<file path="config.mk">
export PLATFORM = asap7
export DESIGN_NAME = uart_rx
export DESIGN_NICKNAME = d
export VERILOG_FILES = /design/src/rtl/uart_rx.sv
export SDC_FILE = /design/constraint.sdc
export NUM_CORES = 1
export LEC_CHECK = 0
export BUFFER_PORTS_ARGS = -buffer_cell BUFx2_ASAP7_75t_R
export CAP_MARGIN = 10
export CORE_MARGIN = 0.5
export CORE_UTILIZATION = 30
export CORNER = WC
export CTS_BUF_LIST = BUFx16f_ASAP7_75t_R
export DETAILED_ROUTE_END_ITERATION = 8
export GPL_TIMING_DRIVEN = 1
export PLACE_DENSITY = 0.53
export SLEW_MARGIN = 20
export SYNTH_ARGS = -nofsm -noshare
export SYNTH_HDL_FRONTEND = slang
export SYNTH_SLANG_ARGS = --single-unit
</file>
<file path="constraint.sdc">
# times in ps, capacitances in fF
create_clock -name clk -period 560 [get_ports clk]
set_clock_uncertainty 20 [all_clocks]
set_input_delay 56 -clock clk [delete_from_list [all_inputs] [get_ports clk]]
set_output_delay 56 -clock clk [all_outputs]
set_load 2 [all_outputs]
</file>
<file path="src/rtl/uart_rx.sv">
// 8N1 UART receiver with valid/read handshake and sticky framing/overrun flags.
// Optional build macro UART_RX_MAJORITY_EN enables 2-of-3 majority sampling.
module uart_rx #(
  parameter int CLK_FREQ = 10_000_000,
  parameter int BAUD     = 9600
) (
  input  logic       clk,
  input  logic       rst_n,
  input  logic       rx,
  input  logic       read_en,
  output logic [7:0] data,
  output logic       data_valid,
  output logic       framing_error,
  output logic       overrun,
  output logic       rx_busy
);

  localparam int BAUD_CNT_MAX = (CLK_FREQ / BAUD) - 1;
  localparam int HALF_CNT     = BAUD_CNT_MAX / 2;
  localparam int CNT_W        = $clog2(BAUD_CNT_MAX + 1);

`ifdef UART_RX_MAJORITY_EN
  // Decision waits one clock so the +1 sample exists; every later point inherits the shift.
  localparam int START_PT = HALF_CNT + 1;
`else
  localparam int START_PT = HALF_CNT;
`endif

  localparam logic [CNT_W-1:0] START_CNT = CNT_W'(START_PT);
  localparam logic [CNT_W-1:0] BIT_CNT   = CNT_W'(BAUD_CNT_MAX);

  typedef enum logic [1:0] {IDLE, START, DATA, STOP} state_t;

  state_t           state, state_d;
  logic [CNT_W-1:0] baud_cnt, baud_cnt_d;
  logic [2:0]       bit_cnt, bit_cnt_d;
  logic [7:0]       shift_reg, shift_reg_d;
  logic             rx_s1, rx_s2, rx_prev;
  logic             sample;
  logic             frame_good, frame_bad;
  logic             read_hit, deliver;

  always_ff @(posedge clk or negedge rst_n) begin
    if (!rst_n) begin
      rx_s1   <= 1'b0;
      rx_s2   <= 1'b0;
      rx_prev <= 1'b0;
    end else begin
      rx_s1   <= rx;
      rx_s2   <= rx_s1;
      rx_prev <= rx_s2;
    end
  end

`ifdef UART_RX_MAJORITY_EN
  logic rx_d2;

  always_ff @(posedge clk or negedge rst_n) begin
    if (!rst_n) rx_d2 <= 1'b0;
    else        rx_d2 <= rx_prev;
  end

  assign sample = (rx_d2 & rx_prev) | (rx_d2 & rx_s2) | (rx_prev & rx_s2);
`else
  assign sample = rx_s2;
`endif

  always_ff @(posedge clk or negedge rst_n) begin
    if (!rst_n) begin
      state     <= IDLE;
      baud_cnt  <= '0;
      bit_cnt   <= '0;
      shift_reg <= '0;
    end else begin
      state     <= state_d;
      baud_cnt  <= baud_cnt_d;
      bit_cnt   <= bit_cnt_d;
      shift_reg <= shift_reg_d;
    end
  end

  always_comb begin
    state_d     = state;
    baud_cnt_d  = baud_cnt;
    bit_cnt_d   = bit_cnt;
    shift_reg_d = shift_reg;
    frame_good  = 1'b0;
    frame_bad   = 1'b0;
    case (state)
      IDLE: begin
        if (rx_prev && !rx_s2) begin
          state_d    = START;
          baud_cnt_d = '0;
        end
      end
      START: begin
        if (baud_cnt == START_CNT) begin
          baud_cnt_d = '0;
          if (!sample) begin
            state_d   = DATA;
            bit_cnt_d = '0;
          end else begin
            state_d = IDLE;
          end
        end else begin
          baud_cnt_d = baud_cnt + 1'b1;
        end
      end
      DATA: begin
        if (baud_cnt == BIT_CNT) begin
          baud_cnt_d  = '0;
          shift_reg_d = {sample, shift_reg[7:1]};
          if (bit_cnt == 3'd7) state_d = STOP;
          else                 bit_cnt_d = bit_cnt + 1'b1;
        end else begin
          baud_cnt_d = baud_cnt + 1'b1;
        end
      end
      STOP: begin
        if (baud_cnt == BIT_CNT) begin
          baud_cnt_d = '0;
          state_d    = IDLE;
          frame_good = sample;
          frame_bad  = !sample;
        end else begin
          baud_cnt_d = baud_cnt + 1'b1;
        end
      end
      default: state_d = IDLE;
    endcase
  end

  assign read_hit = read_en && data_valid;
  assign deliver  = frame_good && (!data_valid || read_en);

  // A new event on the same edge as a read wins over the read's clear.
  always_ff @(posedge clk or negedge rst_n) begin
    if (!rst_n) begin
      data          <= '0;
      data_valid    <= 1'b0;
      framing_error <= 1'b0;
      overrun       <= 1'b0;
    end else begin
      if (deliver) data <= shift_reg;

      if (deliver)       data_valid <= 1'b1;
      else if (read_hit) data_valid <= 1'b0;

      if (frame_good && data_valid && !read_en) overrun <= 1'b1;
      else if (read_hit)                        overrun <= 1'b0;

      if (frame_bad)     framing_error <= 1'b1;
      else if (read_hit) framing_error <= 1'b0;
    end
  end

  assign rx_busy = (state != IDLE);

endmodule

</file>
==> results of run 1 <==
[routing by layer]
layer	share of wire, %	routed length (µm)
M7	0	0
M6	0	0
M5	2.7	12
M4	6.4	29
M3	49	220
M2	42	188
[worst max path at each step]
stage | startpoint | to | cells past startpoint
2_1_floorplan | state[1] | baud_cnt[9] | 6
3_3_place_gp | baud_cnt[4] | baud_cnt[9] | 5
3_5_place_dp | baud_cnt[4] | baud_cnt[8] | 5
4_1_cts | baud_cnt[4] | baud_cnt[9] | 5
5_1_grt | baud_cnt[4] | baud_cnt[9] | 5
6_report | baud_cnt[4] | baud_cnt[9] | 5
[worst max-delay path, delay by kind of cell, from the launching register on]
kind	cells	cell delay, ps
AO/OA/AOI/OAI	2	173
flip-flops	1	124
AND/OR/NAND/NOR	2	94
buffers and inverters	1	26
[kinds of logic (layout without fill, tap and decap cells)]
group	Yosys count	after routing	share of synthesized area (%)
AND/OR/NAND/NOR	73	73	24.1
AO/OA/AOI/OAI	38	38	15.8
flip-flops	38	38	51.9
buffers and inverters	32	50	6.78
XOR/XNOR	2	2	1.16
other	1	38	0.158
[cell type report]
cell class / instances / area (µm²)
well taps: 70 / 2.04
repair buffers: 19 / 1.59
inverters: 24 / 1.05
tie cells: 38 / 1.66
multi-input cells: 113 / 11.4
flip-flops and latches: 38 / 14.4
fillers: 464 / 56.5
clock buffers: 5 / 1.60
clock inverters: 2 / 0.117
[cells in the final DEF (no fill, tap or decap), drive strengths merged, types with 5 or more instances in the layout]
| cell | n |
|---|---|
| BUF | 24 |
| OR3 | 11 |
| INV | 26 |
| AND2 | 21 |
| TIEHI | 38 |
| AOI21 | 17 |
| OAI21 | 5 |
| AND4 | 6 |
| OR4 | 6 |
| NAND2 | 13 |
| DFFASRHQN | 38 |
| AND3 | 11 |
[report_power, final]
part           switching (W)  leakage, nW  internal (W)
Combinational      0.0000224          239     0.0000183
Sequential        0.00000732         82.7     0.0000489
Clock              0.0000249         36.8     0.0000487
[metrics by stage]
step | hold slack, ps | total power, W
floorplan | 7.75 | 0.0000927
global placement | 44.0 | 0.0000970
detailed placement | 44.1 | 0.0000974
CTS | 10.1 | 0.000172
global route | 8.83 | 0.000177
finish | 9.45 | 0.000171
[repair_timing]
| item | CTS | global route |
|---|---|---|
| hold endpoints to repair | 10 | 0 |
| hold buffers | 2 | 0 |
| gates resized for setup | 0 | 0 |
==> out/qor.csv, run 1 <==
metric;value;unit
run_status;complete, no violations;
fmax;2.22;GHz
finalCriticalPeriod;450;ps
synth.top_cell.area_share;51.9;%
clkSinkCount;38;
drc;0;
largest_reg_flops;11;
syn_inst;184;
grtUsageTotal;5.23;%
yosys.area.top_type;DFFASRHQNx1;
gr-usage-m3;10.3;%
crit_path_end_kind;flop;
grt_pass1_vias;1597;
viasPerCell;5.68;
first_pass_iters;4;
grt.busiest_layer;M2;
max-clock-path-buffers;2;
dpl.hpwl;323;µm
finalSetupTns;0;ps
start_util;30.7;%
dpl.cell_count;300;
dpl_cell_area;32.0;µm²
cts_buffers;5;
drt-initial-drc-count;36;
crit_slowest_cell;DFFASRHQNx1;
maxSlewHeadroom;50.9;%
yosys-top-cells-count;38 x DFFASRHQNx1, 24 x INVx1, 20 x AND2x2;
dp_slack;109;ps
ant_nets;0;
n_antenna_cell;0;
rows;35;
critPathMaxFanout;12;
cts_tree;built;
drv_slew;0;
ios;16;
nNetsFinal;243;
htree_levels;2;
ys_ff_latch;38;
rsz0062_at_grt;no;
dieArea;113;µm²
tightest_slew;157;ps
p_leak;358;nW
synth-main-ff-cell;DFFASRHQNx1;
die-height;10.6;µm
layout-drive-gt1-share;24.3;%
fin_crit_sh;80.3;%
area_delta_synth_final;22.1;%
routed_wl;450;µm
reg2reg_slack;110;ps
instances_no_fill;309;
grt-ovfl-total;0;
port_buffers;15;
synthArstFlopShare;100;%
vias;1755;
crit_arrival;474;ps
critical_path.cell_chain;INVx1 -> AND4x2 -> NAND2x1 -> AO221x1 -> OA211x2;
start_kind;flop;
setup_slack;110;ps
reg2reg_from;baud_cnt[4];
place.gp.congestion;0.545;
ir_worst_vdd;1620;µV
cts_root_buffer;BUFx16f;
synth_area;27.7;µm²
final_area;33.9;µm²
finish.utilization;37.5;%
yosys_warnings;1;
grt_pass1_wl;742;µm
core_area;90.3;µm²
grt_max_degree;17;
powerDensity;5050;mW/mm²
hold_path_class;input pin to async pin;
post-synth-top-count-cell;DFFASRHQNx1;
worst_r2r_path_depth;5;
clk_latency;55;ps
cts_setup_buffers;0;
avgRoutedWirePerCell;1.46;µm
clk_pin_slew;15;ps
avgSynthCellArea;0.151;µm²
netlist-cell-type-count;27;
gr-usage-m2;12.0;%
finalSetupViolations;0;
seq_area_frac_synth;51.9;%
hold_violations;0;
max_stage_delay;124;ps
synth_area_leaders;DFFASRHQNx1 52%, AOI21x1 7.2%, AND2x2 6.3%, INVx1 3.8%, NAND2x1 3.8%;
maxCapViolCount;0;
crit_required;584;ps
r2r-end;baud_cnt[9];
crit_type;flop to flop;
use_m4;1.75;%
die_w;10.6;µm
Power figures use the tool's default switching activity.
==> inputs of run 2 (changes only) <==
Clock period 560 ps to 415 ps, I/O delays scaled along.
==> run 2 against run 1 <==
  * Sequential power is 26% higher
  * Largest cell class unchanged
  * Utilization grew 2.7 points
  * Combinational power grew 88%
  * Count of clock-buffer cells in the layout did not move
  * Largest power group unchanged
  * Global-route usage up 0.21 points
  * Highest routed layer unchanged
  * Total power is 46% higher
  * Clock power increased by 37%
==> out/qor.csv, run 2 (synthesis gave the netlist of run 1 again) <==
metric;value;unit
place.gp.congestion;0.517;
nNetsFinal;273;
final_common_cell;BUFx2;
rsz0062_at_grt;no;
setup_slack;13.2;ps
crit_arrival;402;ps
cts_root_buffer;BUFx16f;
grt-ovfl-total;0;
rows;35;
drt-initial-drc-count;79;
clk_latency;55;ps
run_status;complete, no violations;
n_antenna_cell;0;
powerDensity;6860;mW/mm²
finalSetupTns;0;ps
core_area;90.3;µm²
crit_path_end_kind;flop;
crit_required;415;ps
fillers;467;
dpl.hpwl;357;µm
finalSetupViolations;0;
instances_no_fill;340;
critPathMaxFanout;4;
die-height;10.6;µm
clkSinkCount;38;
cts_tree;built;
avgRoutedWirePerCell;1.35;µm
layout-drive-gt1-share;33.3;%
fmax;2.49;GHz
ios;16;
grt_pass1_vias;1727;
clk_pin_slew;15;ps
dpl_cell_area;34.1;µm²
grt_pass1_wl;782;µm
area_delta_synth_final;31.0;%
routed_wl;458;µm
max-clock-path-buffers;2;
viasPerCell;5.54;
grt_max_degree;13;
final_area;36.3;µm²
ir_worst_vdd;2240;µV
htree_levels;2;
start_kind;flop;
largest_reg_flops;11;
drv_slew;0;
fin_crit_sh;96.8;%
start_util;30.7;%
tightest_slew;131;ps
port_buffers;15;
drc;0;
hold_path_class;input pin to flop;
dpl.cell_count;326;
maxCapViolCount;0;
maxSlewHeadroom;58.9;%
dp_slack;-1.11;ps
die_w;10.6;µm
hold_violations;0;
ant_nets;0;
vias;1885;
final_cell_mix;42 x BUFx2, 38 x DFFASRHQNx1, 38 x TIEHIx1;
power.total;0.000249;W
grtUsageTotal;5.44;%
crit_type;flop to flop;
dieArea;113;µm²
first_pass_iters;3;
p_leak;406;nW
finalCriticalPeriod;402;ps
cts_buffers;5;
[run 2: changes by cell type in the layout (fill, tap and decap cells not counted), sizes merged]
| cell | change |
|---|---|
| BUF | +30 |
| INV | +1 |
[run 2: per-layer routing]
| layer | GRT usage, % | vias up | wire (µm) |
|---|---|---|---|
| M6 | 0 | 0 | 0 |
| M3 | 10.9 | 51 | 233 |
| M4 | 1.64 | 15 | 23 |
| M7 | 0 | - | 0 |
| M1 | - | 748 | - |
| M5 | 1.51 | 0 | 6 |
| M2 | 12.5 | 1071 | 195 |
[run 2: final timing paths]
path	startpoint	end	slack [ps]	cells after the start
min reg2reg	rx_s1	rx_s2	50	1
min in group asynchronous	rst_n	data[2]	14	3
max	baud_cnt[8]	bit_cnt[0]	13	6
min	read_en	overrun	4	3
max reg2reg	baud_cnt[8]	bit_cnt[0]	13	6
max in group asynchronous	rst_n	rx_prev	301	4
[run 2: final cells by class]
cell class	count	area (µm²)	share of cell area, %
flip-flops and latches	38	14.4	39.6
multi-input cells	113	11.4	31.4
repair buffers	49	3.97	10.9
well taps	70	2.04	5.62
tie cells	38	1.66	4.57
clock buffers	5	1.60	4.41
inverters	24	1.05	2.89
clock inverters	3	0.190	0.522
[run 2: worst max-delay path: stages, from the launching register on]
cell	delay [ps]
DFFASRHQNx1	93
AND4x1	45
AND2x4	38
BUFx2	34
AO32x1	55
OA211x2	62
AOI21x1	19
[run 2: what timing repair did]
action / 4_1_cts / 5_1_grt
endpoints found under the hold margin: 8 / 0
resized for setup: 0 / 2
setup buffers: 1 / 1
endpoints found under the setup margin: 3 / 9
pin swaps: 0 / 0
hold buffers: 4 / 0
[run 2: per-stage QoR]
| step | hold WS [ps] | utilization, % |
|---|---|---|
| 2_1_floorplan | -6.75 | - |
| 3_3_place_gp | 29.2 | 37.2 |
| 3_5_place_dp | 28.3 | 37.7 |
| 4_1_cts | 3.10 | 40.1 |
| 5_1_grt | 4.97 | 40.2 |
| 6_report | 3.98 | 40.2 |
[run 2: power breakdown]
part	internal [W]	switching (W)
logic	0.0000376	0.0000388
clock network	0.0000666	0.0000348
registers	0.0000659	0.00000505
==> inputs of run 3 (changes only) <==
Settings changed: BUFFER_PORTS_ARGS -buffer_cell BUFx2_ASAP7_75t_R to -buffer_cell BUFx4_ASAP7_75t_R, PLACE_DENSITY 0.53 to not set.
==> run 3 against run 2 <==
  * Combinational power increased by 4.3%
  * Worst hold slack got worse by 6.4 ps
  * Critical path type unchanged
  * Setup slack got worse by 4.9 ps
  * Total power increased by 0.84%
  * The flow now finishes with violations (hold timing)
  * Final area increased by 0.28%
  * Maximum frequency decreased by 1.2%
  * First-iteration DRC count decreased by 47%
  * Clock power about the same
  * Sequential share of layout area decreased by 0.11 points
==> out/qor.csv, run 3 (synthesis gave the netlist of run 1 again) <==
metric;value;unit
layout-drive-gt1-share;33.1;%
fin_crit_sh;98.0;%
failed_checks;hold timing;
clk_latency;55;ps
cts_root_buffer;BUFx16f;
multi_input_area;11.4;µm²
instances_no_fill;339;
crit_type;flop to flop;
core_area;90.3;µm²
wl_m2;200;µm
drt-initial-drc-count;42;
ios;16;
tightest_slew;137;ps
die_w;10.6;µm
max_stage_delay;113;ps
die-height;10.6;µm
final_cell_mix;38 x DFFASRHQNx1, 38 x TIEHIx1, 27 x BUFx2;
worst_r2r_path_depth;6;
final_area;36.4;µm²
fillers;438;
avgRoutedWirePerCell;1.39;µm
ant_nets;0;
cpLargestDelayFamily;compound AO/OA/AOI/OAI gates;
powerDensity;6900;mW/mm²
clk_pin_slew;15;ps
crit_arrival;407;ps
dieArea;113;µm²
routed.top_layer;M5;
cts_tree;built;
whs;-2.44;ps
nNetsFinal;272;
rows;35;
grt-ovfl-total;0;
ir_worst_vdd;3390;µV
maxSlewHeadroom;57.2;%
hold_path_class;input pin to async pin;
place.gp.congestion;0.520;
port_buffers;15;
crit_path_end_kind;flop;
grt_max_degree;39;
area_delta_synth_final;31.4;%
dpl.hpwl;331;µm
first_pass_iters;2;
regArea;14.4;µm²
critPathMaxFanout;5;
n_antenna_cell;0;
critical_path.cell_chain;BUFx2 -> INVx1 -> AND3x1 -> AO32x1 -> OA211x2 -> AOI21x1;
dpl_cell_area;34.2;µm²
htree_levels;2;
finish.utilization;40.3;%
grt_pass1_wl;786;µm
fmax;2.46;GHz
p_leak;416;nW
hold_violations;13;
routed_wl;472;µm
clkSinkCount;38;
grtUsageTotal;5.41;%
maxCapViolCount;0;
grt_pass1_vias;1758;
power.total;0.000251;W
drc;0;
start_kind;flop;
finalSetupViolations;0;
crit_required;415;ps
drv_slew;0;
finalCriticalPeriod;407;ps
reg2reg_slack;8;ps
cp_num_buf_inv;2;
rsz0062_at_grt;no;
r2r-end;bit_cnt[0];
vias;1921;
run_status;complete, but fails checks;
start_util;30.7;%
dpl.cell_count;326;
largest_reg_flops;11;
route.m4.wl;27;µm
max-clock-path-buffers;2;
crit_slowest_cell;DFFASRHQNx1;
reg2reg_from;state[0];
viasPerCell;5.67;
cts_buffers;5;
wl_m3;237;µm
==> run 3: layer usage <==
metal | track usage (%) | vias to the layer above
M1 | - | 746
M2 | 12.6 | 1097
M3 | 10.9 | 69
M4 | 1.71 | 9
M5 | 1.21 | 0
M6 | 0 | 0
M7 | 0 | -
==> run 3: what timing repair did <==
item                                    4_1_cts  5_1_grt
gates cloned                                  0        0
setup buffers                                 2        2
endpoints found under the setup margin        3       11
hold endpoints to repair                      1        0
hold buffers                                  1        0
gates resized for setup                       0        2
==> run 3: metrics by stage <==
step	setup TNS (ps)	worst slack [ps]
2_1_floorplan	0	2.53
3_3_place_gp	0	4.59
3_5_place_dp	-1.90	-1.23
4_1_cts	0	1.21
5_1_grt	0	2.23
6_report	0	8.37
==> run 3: cell type report <==
class	count	area share, %
tap	70	5.60
clock buffer	5	4.40
multi-input combinational	113	31.3
clock inverter	3	0.480
tie	38	4.56
timing repair buffer	48	11.2
inverter	24	2.88
sequential	38	39.5
==> run 3: where the power goes <==
part	switching (W)	internal (W)
registers	0.00000509	0.0000659
logic	0.0000397	0.0000400
clock network	0.0000339	0.0000663
total	0.0000787	0.000172
==> run 3: worst max-delay path by stage <==
stage | start | to | slack, ps | depth (start not counted)
after floorplan | state[1] | baud_cnt[9] | 3 | 6
after global placement | state[1] | data[0] | 5 | 5
after detailed placement | state[1] | data[2] | -1 | 5
after CTS | state[0] | data[2] | 1 | 5
after global routing | state[1] | baud_cnt[2] | 2 | 7
final | state[0] | bit_cnt[0] | 8 | 6
==> run 3: worst reg2reg max path: cells and delay by family (launching register included) <==
family	cells	stage delay, ps
and+or+nand+nor	1	33
DFF	1	113
AOI/OAI and AO/OA	3	139
buffers and inverters	2	68
